`src/rtl/rr_select_arbiter_2b.sv`:
```
// rr_select_arbiter_2b
//   Four-way round-robin arbiter. It produces a registered 2-bit grant index
//   and a grant-valid qualifier that feed a downstream 2-to-4 decoder.
//   A grant is held until one of these events occurs: the holder signals done,
//   the holder drops its request, or the hold limit expires. Every grant is
//   followed by a one-cycle release gap (break-before-make).
//
// Ports
//   clk               system clock, rising edge
//   rst_n             asynchronous active-low reset
//   i_req[3:0]        request vector, bit i = requester i
//   i_done            grant holder finished; only looked at while granted
//   o_gnt_idx[1:0]    registered grant index (decoder select)
//   o_gnt_valid       registered, high while o_gnt_idx is a live grant
//   o_timeout_pulse   registered one-cycle pulse on a forced release
//   o_busy            registered, high in GRANT and RELEASE
module rr_select_arbiter_2b #(
  parameter int unsigned HOLD_MAX = 16,
  parameter int unsigned CNT_W    = 5
) (
  input  logic       clk,
  input  logic       rst_n,
  input  logic [3:0] i_req,
  input  logic       i_done,
  output logic [1:0] o_gnt_idx,
  output logic       o_gnt_valid,
  output logic       o_timeout_pulse,
  output logic       o_busy
);

  typedef enum logic [1:0] {StIdle, StGrant, StRelease} state_e;

  // Last hold_cnt value a grant may reach before it is forced off.
  localparam logic [CNT_W-1:0] HoldLast = CNT_W'(HOLD_MAX - 1);

  state_e           r_state;
  logic [1:0]       r_gnt_idx;
  logic [1:0]       r_last_ptr;
  logic             r_gnt_valid;
  logic             r_timeout_pulse;
  logic             r_busy;
  logic [CNT_W-1:0] r_hold_cnt;

  logic [1:0]       w_winner;
  logic [1:0]       w_cand;
  logic             w_found;
  logic             w_any_req;

  assign w_any_req = |i_req;

  // Search starts one past the last winner and wraps mod 4. At k=4 the
  // search reaches the last winner itself.
  always_comb begin
    w_winner = r_last_ptr;
    w_found  = 1'b0;
    w_cand   = '0;
    for (int k = 1; k <= 4; k++) begin
      w_cand = r_last_ptr + 2'(k);
      if (!w_found && i_req[w_cand]) begin
        w_winner = w_cand;
        w_found  = 1'b1;
      end
    end
  end

  always_ff @(posedge clk or negedge rst_n) begin
    if (!rst_n) begin
      r_state         <= StIdle;
      r_gnt_idx       <= 2'b00;
      r_last_ptr      <= 2'b11;
      r_gnt_valid     <= 1'b0;
      r_timeout_pulse <= 1'b0;
      r_busy          <= 1'b0;
      r_hold_cnt      <= '0;
    end else begin
      r_timeout_pulse <= 1'b0;
      unique case (r_state)
        StIdle, StRelease: begin
          if (w_any_req) begin
            r_state     <= StGrant;
            r_gnt_idx   <= w_winner;
            r_last_ptr  <= w_winner;
            r_gnt_valid <= 1'b1;
            r_busy      <= 1'b1;
            r_hold_cnt  <= '0;
          end else begin
            r_state     <= StIdle;
            r_gnt_valid <= 1'b0;
            r_busy      <= 1'b0;
          end
        end
        StGrant: begin
          // done beats a request drop, which beats the timeout.
          if (i_done || !i_req[r_gnt_idx]) begin
            r_state     <= StRelease;
            r_gnt_valid <= 1'b0;
          end else if (r_hold_cnt == HoldLast) begin
            r_state         <= StRelease;
            r_gnt_valid     <= 1'b0;
            r_timeout_pulse <= 1'b1;
          end else begin
            r_hold_cnt <= r_hold_cnt + CNT_W'(1);
          end
        end
        default: begin
          r_state     <= StIdle;
          r_gnt_valid <= 1'b0;
          r_busy      <= 1'b0;
        end
      endcase
    end
  end

  assign o_gnt_idx       = r_gnt_idx;
  assign o_gnt_valid     = r_gnt_valid;
  assign o_timeout_pulse = r_timeout_pulse;
  assign o_busy          = r_busy;

endmodule

```
`config.mk`:
```
export PLATFORM = ihp-sg13g2
export DESIGN_NAME = rr_select_arbiter_2b
export DESIGN_NICKNAME = d
export VERILOG_FILES = /design/src/rtl/rr_select_arbiter_2b.sv
export SDC_FILE = /design/constraint.sdc
export NUM_CORES = 1
export LEC_CHECK = 0
export BUFFER_PORTS_ARGS = -buffer_cell sg13g2_buf_2
export CAP_MARGIN = 15
export CORE_MARGIN = 20
export CORE_UTILIZATION = 25
export CTS_BUF_LIST = sg13g2_buf_8
export DETAILED_ROUTE_END_ITERATION = 8
export GPL_TIMING_DRIVEN = 0
export SKIP_LAST_GASP = 1
export SLEW_MARGIN = 5
export SYNTH_ARGS = -nofsm -noshare
export SYNTH_HDL_FRONTEND = slang
export SYNTH_SLANG_ARGS = --single-unit
export TNS_END_PERCENT = 100
```
`constraint.sdc`:
```
create_clock -name clk -period 1.2 [get_ports clk]
set_input_delay 0.12 -clock clk [delete_from_list [all_inputs] [get_ports clk]]
set_output_delay 0.12 -clock clk [all_outputs]
set_load 0.01 [all_outputs]
```
==> flow_summary.rst, run 1 <==
.. list-table::
   :header-rows: 1

   * - Metric
     - Value
   * - Ranking of synthesized cells by area
     - dfrbpq_1 (45%), a21o_1 (5.4%), o21ai_1 (5.2%), nor2b_1 (4.5%), nor2_1 (3.6%)
   * - Number of register bits inferred by synthesis
     - 13
   * - Metal2 wire length
     - 1240 um
   * - Overall routing resource usage
     - 0.0286
   * - Number of H-tree levels
     - 1
   * - Post-synth top area share
     - 0.452
   * - Static power due to leakage
     - 240 nW
   * - Total detailed-routing wirelength
     - ~2500 um
   * - Net count after synthesis
     - 97
   * - Outcome
     - finished clean
   * - Via count of the first global-routing pass
     - 744
   * - Final instance area
     - between 0.0015 and 0.002 mm^2
   * - Sort of element at the end of the critical path
     - register
   * - Netlist area before placement
     - 0.00141 mm^2
   * - # Max-Cap Violations
     - 0
   * - Instance area at placement
     - 0.00154 mm^2
   * - Placement row count
     - 19
   * - Drc violations
     - 0
   * - Setup repair after global routing missed its margin
     - no
   * - Hold buffer count at CTS
     - 0
   * - WL Metal3
     - 1180 um
   * - Combinational group share of total power
     - 0.326
   * - Area of the die
     - 0.0132 mm^2
   * - Source-to-sink clock delay at the later pin of the worst-skew pair
     - 0.13 ns
   * - Largest net degree at the start of global routing
     - 9
   * - Clock network fraction of design power
     - 0.171
   * - TritonCTS clock tree
     - done
   * - Wire length on Metal4
     - 51 um
   * - Net switching power figure
     - 0.456 mW
   * - Fraction of the cycle the final worst path needs
     - 0.880
   * - Required @ worst endpoint
     - 1.21 ns
   * - Worst rel slew slack
     - 0.904
   * - Root cell of the clock tree
     - buf_8
   * - Die H
     - 115 um
   * - Pins Over Slew Limit
     - 0
   * - Pre-antenna DRT Iters
     - 4
   * - Crit path DAT
     - approximately 1.1 ns
   * - Die width
     - roughly 120 um
   * - Initial antenna violation count
     - 0
   * - Initial Util
     - 0.262
   * - Remaining Overflow, GRT
     - 0
   * - Critical path cell sequence
     - nor2b_2 > nand3_1 > o21ai_1 > a21o_1
   * - Placed cell count
     - between 100 and 150
   * - Setup repair bufs after CTS
     - 0
   * - Resized Gates After CTS
     - 0
   * - Count of placed standard cells in the final layout, fillers left out
     - 109
   * - Critical-path top delay cell
     - nand3_1
   * - Post-DP HPWL
     - 1930 um
   * - Initial DRC count
     - 37
   * - Peak supply drop
     - 2240 uV
   * - Share of layout cells above drive strength 1
     - 0.174
   * - Total number of yosys warnings
     - 1
   * - Ranking of synthesized cells by instance count
     - dfrbpq_1 (13), o21ai_1 (8), inv_1 (7), nor2_1 (7), nor2b_1 (7)
   * - Portion of total power attributed to sequential cells
     - 0.503
   * - Final setup skew
     - 0.00133 ns
   * - Dominant register cell in the synthesized netlist
     - dfrbpq_1
   * - Switching share of power
     - 0.267
   * - Most common cell in the netlist
     - dfrbpq_1
   * - Number of buffers added by the clock tree synthesis step
     - 3
   * - Min-delay worst type
     - input pin to register
   * - Number of buffers inserted by port buffering
     - 11
   * - Total negative slack
     - 0 ns
   * - Clock transition at the register clock pins on the worst setup and hold paths after CTS
     - 0.03 ns
   * - Number of antenna-violating nets in the routed design
     - 0
   * - Internal power component
     - 1.25 mW
   * - Number of max-fanout violations in the final report
     - 0
   * - Crit-path max cell delay
     - 0.26 ns
   * - Post-layout net count
     - 117
   * - Post-route worst setup slack
     - 0.144 ns
   * - Biggest area consumer among synthesized cells
     - dfrbpq_1
   * - Core outline area
     - approximately 0.0054 mm^2
   * - Wire length per cell
     - approximately 23 um
   * - Cell count after synthesis
     - 90
   * - Setup Crit Path Kind
     - register to register
   * - Diodes inserted
     - 0
   * - Pwr per Cell Area
     - 1060 mW/mm^2
   * - Layout overhead on the synthesized area
     - 14.6%
   * - First-pass GRT wire length
     - roughly 4200 um
   * - Least-Margin Pin Slew
     - around 0.24 ns
   * - Top-Level Pins
     - 12
   * - Synth cell types
     - 26
   * - Endpoints failing setup
     - 0
   * - Period minus WS final
     - 1.06 ns
   * - Pre-CTS setup slack
     - 0.144 ns
   * - Total count of hold-check failures in the final report
     - 0
   * - Type of element launching the critical path
     - register
   * - Via total after detailed routing
     - 680
   * - Sequential-to-total area share from yosys stat
     - 0.452
   * - Count of inserted tapcells
     - 0
   * - Avg Vias per Cell
     - around 6.2
   * - Post-Synthesis Mean Instance Area
     - 15.6 um^2
   * - Deepest clock path buffer count
     - 2
   * - Maximum fanout count along the critical path
     - 8
   * - Maximum clock frequency
     - ~0.95 GHz
   * - Number of clock sinks
     - 13
   * - Gp weighted congestion
     - approximately 0.5
-- metrics by stage --
step,utilization,total power [mW],hold WS [ns]
3_5_place_dp,0.286,1.42,0.281
4_1_cts,0.300,1.72,0.276
6_report,0.300,1.71,0.284
5_1_grt,0.300,1.81,0.303
3_3_place_gp,0.280,1.40,0.279
2_1_floorplan,-,1.25,0.217
-- cells by family after synthesis --
kind of cell,count (synthesis),synth area share
AO/OA/AOI/OAI,24,0.183
XOR/XNOR,1,0.0103
buffers and inverters,9,0.0400
flip-flops,13,0.452
multiplexers,3,0.0528
AND/OR/NAND/NOR,40,0.262
-- power by group through the flow --
stage / sequential [mW] / combinational, mW / clock [mW]
floorplan: 0.857 / 0.393 / 0
global placement: 0.862 / 0.535 / 0
detailed placement: 0.867 / 0.558 / 0
CTS: 0.863 / 0.562 / 0.296
global route: 0.876 / 0.621 / 0.309
finish: 0.858 / 0.556 / 0.292
-- cell type report --
cell class                 instances  area [um^2]
fill                             368         3760
inverter                           7         38.1
multi-input combinational         68          715
buffer                             2         18.1
sequential                        13          637
clock buffer                       3         70.8
timing repair buffer              15          129
clock inverter                     1         5.44
-- worst max-delay path: cells and delay by family, from the launching register on --
family	cells	cell delay (ns)
flops	1	0.22
simple gates	2	0.48
compound gates	2	0.24
-- routing by layer --
layer	part of all wire	GRT usage	vias to the layer above
Metal4	0.021	0	0
Metal1	-	-	367
Metal3	0.48	0.0465	9
Metal2	0.50	0.0710	304
Metal5	0	0	-
-- path summary, 6_finish.rpt --
check | startpoint | end | slack, ns | cells after the start
worst min register to register | r_hold_cnt[4] | r_hold_cnt[4] | 0.29 | 1
max in group asynchronous | rst_n | o_busy | 0.75 | 2
worst max register to register | o_gnt_valid | r_hold_cnt[2] | 0.14 | 4
min in group asynchronous | rst_n | o_timeout_pulse | 0.33 | 2
worst min-delay path | i_done | o_timeout_pulse | 0.28 | 4
worst max-delay path | o_gnt_valid | r_hold_cnt[2] | 0.14 | 4
-- registers in the layout, summed over array words and instances, names as in the netlist --
name	cells
o_busy	1
r_state	1
o_gnt_idx	2
r_last_ptr	2
r_hold_cnt	5
o_timeout_pulse	1
o_gnt_valid	1
-- layout by cell type, fill, tap and decap left out --
master and n:
buf_1 4, a21o_1 6, o21ai_1 8, mux2_1 2
xnor2_1 1, nor2b_2 1, nand3_1 3, nor2b_1 7
a21oi_1 4, nor3_1 2, a22oi_1 4, nor4_1 1
nand3b_1 2, and2_1 2, mux4_1 1, a21oi_2 1
and3_1 2, a221oi_1 1, inv_1 8, buf_8 3
dfrbpq_1 13, buf_2 13, or2_2 1, nand2_1 4
nand2b_1 3, nand4_1 2, nor2_1 7, or2_1 3
No activity file was read; power rests on OpenSTA's default activity.
==> run 2: changes to the inputs <==
==> constraint.sdc (replaced) <==
create_clock -name clk -period 1 [get_ports clk]
set_input_delay 0.1 -clock clk [delete_from_list [all_inputs] [get_ports clk]]
set_output_delay 0.1 -clock clk [all_outputs]
set_load 0.005 [all_outputs]
==> run 2 against run 1 <==
  * Non-clock buffer count is 4 higher
  * Wire length is 6.1% higher
  * Critical path depth stayed put
  * First-iteration DRC count is 35% higher
  * Design area is 2.1% higher
  * Combinational power is 25% higher
  * Power is 22% higher
  * Core utilization is 0.64 points higher
  * Via count is 6.2% higher
  * Die area stayed put
==> flow_summary.rst, run 2 (synthesis results as in run 1) <==
.. list-table::
   :header-rows: 1

   * - Metric
     - Value
   * - Via total after detailed routing
     - 722
   * - Source-to-sink clock delay at the later pin of the worst-skew pair
     - approximately 0.13 ns
   * - Outcome
     - finished clean
   * - Deepest clock path buffer count
     - 2
   * - Number of antenna-violating nets in the routed design
     - 0
   * - Avg Vias per Cell
     - between 6 and 7
   * - Post-layout net count
     - 121
   * - Fraction of the cycle the final worst path needs
     - 0.949
   * - Initial DRC count
     - 50
   * - Number of clock sinks
     - 13
   * - Number of buffers added by the clock tree synthesis step
     - 3
   * - Required @ worst endpoint
     - 1.01 ns
   * - Number of max-fanout violations in the final report
     - 0
   * - Largest net degree at the start of global routing
     - 9
   * - Instance area at placement
     - roughly 0.0015 mm^2
   * - Gp weighted congestion
     - 0.489
   * - Initial Util
     - 0.262
   * - Final setup skew
     - around 0.0019 ns
   * - Crit-path max cell delay
     - between 0.2 and 0.25 ns
   * - Least-Margin Pin Slew
     - about 0.24 ns
   * - Worst rel slew slack
     - 0.902
   * - Endpoints failing setup
     - 0
   * - Total count of hold-check failures in the final report
     - 0
   * - Top-Level Pins
     - 12
   * - Wire length per cell
     - ~23 um
   * - Number of buffers inserted by port buffering
     - 11
   * - Period minus WS final
     - 0.949 ns
   * - Crit path DAT
     - 0.96 ns
   * - Maximum clock frequency
     - approximately 1.1 GHz
   * - Filler Cell Count
     - 371
   * - Drc violations
     - 0
   * - Diodes inserted
     - 0
   * - Die H
     - around 120 um
   * - Pwr per Cell Area
     - roughly 1300 mW/mm^2
   * - Setup Crit Path Kind
     - register to register
   * - Critical path cell sequence
     - nand4_1 > or2_1 > a21oi_2 > a21o_1
   * - Hold buffer count at CTS
     - 0
   * - Metal2 wire length
     - about 1400 um
   * - Post-DP HPWL
     - 1930 um
   * - Type of element launching the critical path
     - register
   * - WL Metal3
     - 1220 um
   * - TritonCTS clock tree
     - done
   * - Layout overhead on the synthesized area
     - 17.0%
   * - Sort of element at the end of the critical path
     - register
   * - Flip-flop count of the largest register, all copies and words added
     - 5
   * - Most frequent cells in the layout
     - buf_2 (15), dfrbpq_1 (12), inv_1 (8), o21ai_1 (8)
   * - Remaining Overflow, GRT
     - 0
   * - Min-delay worst type
     - input pin to register
   * - Maximum fanout count along the critical path
     - 6
   * - Peak supply drop
     - 3000 uV
   * - Static power due to leakage
     - 237 nW
   * - Die width
     - 115 um
   * - Final instance area
     - 0.00165 mm^2
   * - Wire length on Metal4
     - 43 um
   * - Critical-path top delay cell
     - dfrbpq_1
   * - Overall routing resource usage
     - 0.0295
   * - Clock transition at the register clock pins on the worst setup and hold paths after CTS
     - 0.03 ns
   * - Core outline area
     - ~0.0054 mm^2
   * - Via count of the first global-routing pass
     - 767
   * - Share of layout cells above drive strength 1
     - 0.195
   * - First-pass GRT wire length
     - 4380 um
   * - Count of inserted tapcells
     - 0
   * - Most frequent standard cell in the layout excluding fill and tap cells
     - buf_2
   * - Initial antenna violation count
     - 0
   * - Number of H-tree levels
     - 1
   * - Register containing the most flip-flops in the final layout
     - r_hold_cnt
   * - # Max-Cap Violations
     - 0
   * - Total power
     - 2.08 mW
   * - Root cell of the clock tree
     - buf_8
   * - Placement row count
     - 19
   * - Total detailed-routing wirelength
     - 2630 um
   * - Pre-antenna DRT Iters
     - 4
   * - Pins Over Slew Limit
     - 0
   * - Area of the die
     - about 0.013 mm^2
-- run 2: final timing paths --
check                      slack, ns         endpoint     startpoint  depth (start not counted)
setup / recovery                0.05    r_hold_cnt[2]  r_hold_cnt[0]                          4
hold / removal                  0.28     o_gnt_idx[0]       i_req[2]                          3
setup reg to reg                0.05    r_hold_cnt[2]  r_hold_cnt[0]                          4
hold reg to reg                 0.29    r_hold_cnt[4]  r_hold_cnt[4]                          1
max in group asynchronous       0.57           o_busy          rst_n                          2
min in group asynchronous       0.31  o_timeout_pulse          rst_n                          2
-- run 2: critical path: cells and delay by family (launching register included) --
family / cells / cell delay [ns]
AOI/OAI and AO/OA: 2 / 0.24
DFF: 1 / 0.24
and+or+nand+nor: 2 / 0.36
-- run 2: power breakdown --
group / switching, mW / total (mW) / internal, mW
Sequential: 0.0900 / 1.03 / 0.944
Clock: 0.126 / 0.350 / 0.224
Combinational: 0.334 / 0.694 / 0.360
Total: 0.550 / 2.08 / 1.53
-- run 2: per-layer routing --
metal   vias up  GRT usage  share of wire
Metal5        -          0              0
Metal4        0          0          0.016
Metal3       10     0.0468           0.46
Metal2      336     0.0747           0.52
Metal1      376          -              -
-- run 2: final cells by class --
class / instances / area, um^2 / share of cell area
multi-input cells: 68 / 715 / 0.434
flip-flops and latches: 13 / 639 / 0.388
repair buffers: 19 / 161 / 0.0980
clock buffers: 3 / 70.8 / 0.0430
inverters: 7 / 38.1 / 0.0231
plain buffers: 2 / 18.1 / 0.0110
clock inverters: 1 / 5.44 / 0.00330
-- run 2: per-stage QoR --
step	hold WS, ns	std cells	setup WS, ns	util	setup TNS, ns
2_1_floorplan	0.197	90	0.130	-	0
3_3_place_gp	0.279	101	-0.00961	0.280	-0.0130
3_5_place_dp	0.281	105	-0.0563	0.286	-0.0907
4_1_cts	0.275	113	0.0247	0.305	0
5_1_grt	0.289	113	-0.000753	0.306	-0.000753
6_report	0.277	113	0.0507	0.306	0
-- run 2: what timing repair did --
action,in CTS,in global routing
setup buffers,4,0
endpoints found under the setup margin,4,6
gates resized for setup,0,3
pin swaps,1,0
cloned,0,0
==> run 3: changes to the inputs <==
--- a/config.mk
+++ b/config.mk
@@ -12,6 +12,7 @@
 export CTS_BUF_LIST = sg13g2_buf_8
 export DETAILED_ROUTE_END_ITERATION = 8
 export GPL_TIMING_DRIVEN = 0
+export RECOVER_POWER = 100
 export SKIP_LAST_GASP = 1
 export SLEW_MARGIN = 5
 export SYNTH_ARGS = -nofsm -noshare
==> run 3 against run 2 <==
  * Count of clock-buffer cells in the layout unchanged
  * Fmax decreased by 0.50%
  * Largest cell class unchanged
  * Clock skew about the same
  * Wire length decreased by 0.42%
  * Critical endpoint is now r_last_ptr[1]
  * Combinational power decreased by 2%
  * Core utilization decreased by 0.17 points
  * Highest routed layer unchanged
==> flow_summary.rst, run 3 (synthesis results as in run 1) <==
.. list-table::
   :header-rows: 1

   * - Metric
     - Value
   * - Fraction of the cycle the final worst path needs
     - 0.954
   * - Number of clock sinks
     - 13
   * - Min-delay worst type
     - input pin to register
   * - Gp weighted congestion
     - 0.489
   * - Required @ worst endpoint
     - 1.01 ns
   * - Number of buffers added by the clock tree synthesis step
     - 3
   * - Initial Util
     - 0.262
   * - Portion of total power attributed to sequential cells
     - 0.501
   * - Filler Cell Count
     - 372
   * - # Max-Cap Violations
     - 0
   * - Worst r2r path cells
     - 6
   * - Hold path startpoint
     - i_req[2]
   * - Clock transition at the register clock pins on the worst setup and hold paths after CTS
     - 0.03 ns
   * - Flip-flop count of the largest register, all copies and words added
     - 5
   * - TritonCTS clock tree
     - done
   * - Initial antenna violation count
     - 0
   * - Hold buffer count at CTS
     - 0
   * - Wire length per cell
     - 23.1 um
   * - Via total after detailed routing
     - ~730
   * - Pwr per Cell Area
     - 1260 mW/mm^2
   * - Largest net degree at the start of global routing
     - 9
   * - Instance count along the most critical hold path
     - 3
   * - Core outline area
     - 0.00538 mm^2
   * - First-pass GRT wire length
     - around 4400 um
   * - Number of H-tree levels
     - 1
   * - Switching share of power
     - 0.264
   * - Internal power component
     - 1.52 mW
   * - Pre-antenna DRT Iters
     - 4
   * - Die H
     - 115 um
   * - Peak supply drop
     - 3000 uV
   * - Post-layout net count
     - between 100 and 150
   * - Deepest clock path buffer count
     - 2
   * - Share of layout cells above drive strength 1
     - 0.150
   * - Setup Crit Path Kind
     - register to register
   * - Least-Margin Pin Slew
     - 0.241 ns
   * - Startpoint of the lowest-slack register-to-register path
     - r_last_ptr[0]
   * - Crit path DAT
     - 0.97 ns
   * - Clock network fraction of design power
     - 0.168
   * - Diodes inserted
     - 0
   * - Flop2flop setup slack
     - 0.05 ns
   * - Post-DP HPWL
     - 1930 um
   * - Root cell of the clock tree
     - buf_8
   * - Outcome
     - finished clean
   * - GR Metal4 Demand/Resource
     - 0
   * - Register containing the most flip-flops in the final layout
     - r_hold_cnt
   * - Sort of element at the end of the critical path
     - register
   * - Busiest grt layer
     - Metal2
   * - Top-Level Pins
     - 12
   * - Most frequent standard cell in the layout excluding fill and tap cells
     - dfrbpq_1
   * - Initial DRC count
     - 66
   * - Overall routing resource usage
     - 0.0295
   * - Pins Over Slew Limit
     - 0
   * - Period minus WS final
     - 0.954 ns
   * - Number of max-fanout violations in the final report
     - 0
   * - Layout overhead on the synthesized area
     - 16.4%
   * - Avg Vias per Cell
     - 6.45
   * - Most frequent cells in the layout
     - dfrbpq_1 (12), buf_1 (11), buf_2 (10)
   * - Endpoints failing setup
     - 0
   * - Capture endpoint of the worst hold path
     - o_gnt_idx[0]
   * - Via count of the first global-routing pass
     - around 770
   * - Static power due to leakage
     - 238 nW
   * - Type of element launching the critical path
     - register
   * - Routing usage on Metal3
     - 0.0468
   * - Net switching power figure
     - 0.545 mW
   * - Worst rel slew slack
     - 0.904
   * - Terminus of the critical flop-to-flop path
     - r_last_ptr[1]
   * - Placement row count
     - 19
   * - Die width
     - 115 um
   * - Area of the die
     - about 0.013 mm^2
   * - Source-to-sink clock delay at the later pin of the worst-skew pair
     - 0.13 ns
   * - Remaining Overflow, GRT
     - 0
   * - Maximum clock frequency
     - roughly 1.0 GHz
   * - Total count of hold-check failures in the final report
     - 0
   * - Final setup skew
     - 0.00169 ns
   * - Worst slack on hold paths
     - ~0.28 ns
   * - Number of buffers inserted by port buffering
     - 11
   * - Total detailed-routing wirelength
     - 2620 um
   * - Number of antenna-violating nets in the routed design
     - 0
   * - Count of inserted tapcells
     - 0
   * - Total negative slack
     - 0 ns
   * - Metal2 demand-to-capacity share in global routing
     - 0.0747
   * - Drc violations
     - 0
   * - Maximum fanout count along the critical path
     - 8
   * - Combinational group share of total power
     - 0.331
==> run 3: cell count changes in the layout (fill, tap and decap cells not counted) <==
cell,previous run,this run
buf_2,15,10
buf_1,6,11
==> run 3: worst max-delay path: stages (launching register included) <==
cell	delay, ns
dfrbpq_1	0.17
buf_2	0.09
buf_2	0.11
nor3_1	0.13
mux2_1	0.13
a21oi_1	0.09
a21o_1	0.13
==> run 3: worst max path at each step <==
| stage | startpoint | depth (start not counted) | end |
|---|---|---|---|
| after floorplan | o_gnt_idx[0] | 4 | r_hold_cnt[1] |
| after global placement | o_gnt_valid | 4 | r_hold_cnt[1] |
| after detailed placement | o_gnt_valid | 4 | r_hold_cnt[2] |
| after CTS | o_gnt_idx[0] | 4 | r_hold_cnt[2] |
| after global routing | r_last_ptr[0] | 6 | r_last_ptr[1] |
| final | r_last_ptr[0] | 6 | r_last_ptr[1] |
==> run 3: final cells by class <==
cell class | instances | area [um^2] | area share
inverters | 7 | 38.1 | 0.0233
clock buffers | 3 | 70.8 | 0.0432
plain buffers | 2 | 18.1 | 0.0111
multi-input cells | 68 | 715 | 0.436
flip-flops and latches | 13 | 639 | 0.390
clock inverters | 1 | 5.44 | 0.00332
repair buffers | 19 | 152 | 0.0930
==> run 3: repair_timing <==
action,in CTS,in global routing
hold endpoints to repair,0,0
setup endpoints to repair,4,6
resized for setup,0,3
setup buffers,4,0
cloned,0,0
pin swaps,1,0
==> run 3: routing by layer <==
metal	vias to the layer above	routed length, um
Metal5	-	0
Metal2	332	1330
Metal4	0	73
Metal3	21	1210
Metal1	376	-
==> run 3: per-stage QoR <==
stage / worst slack [ns] / utilization / cells / area (um^2) / power (mW)
after detailed placement: -0.0563 / 0.286 / 105 / 1540 / 1.70
after CTS: 0.0247 / 0.305 / 113 / 1640 / 2.07
after global placement: -0.00961 / 0.280 / 101 / 1510 / 1.66
final: 0.0460 / 0.305 / 113 / 1640 / 2.06
after floorplan: 0.130 / - / 90 / 1410 / 1.49
after global routing: -0.000753 / 0.305 / 113 / 1640 / 2.18
==> run 3: power by group through the flow <==
stage	clock network [mW]	logic, mW	registers, mW
finish	0.347	0.682	1.03
global route	0.371	0.759	1.05
CTS	0.355	0.684	1.04
detailed placement	0	0.655	1.04
global placement	0	0.628	1.03
floorplan	0	0.471	1.01
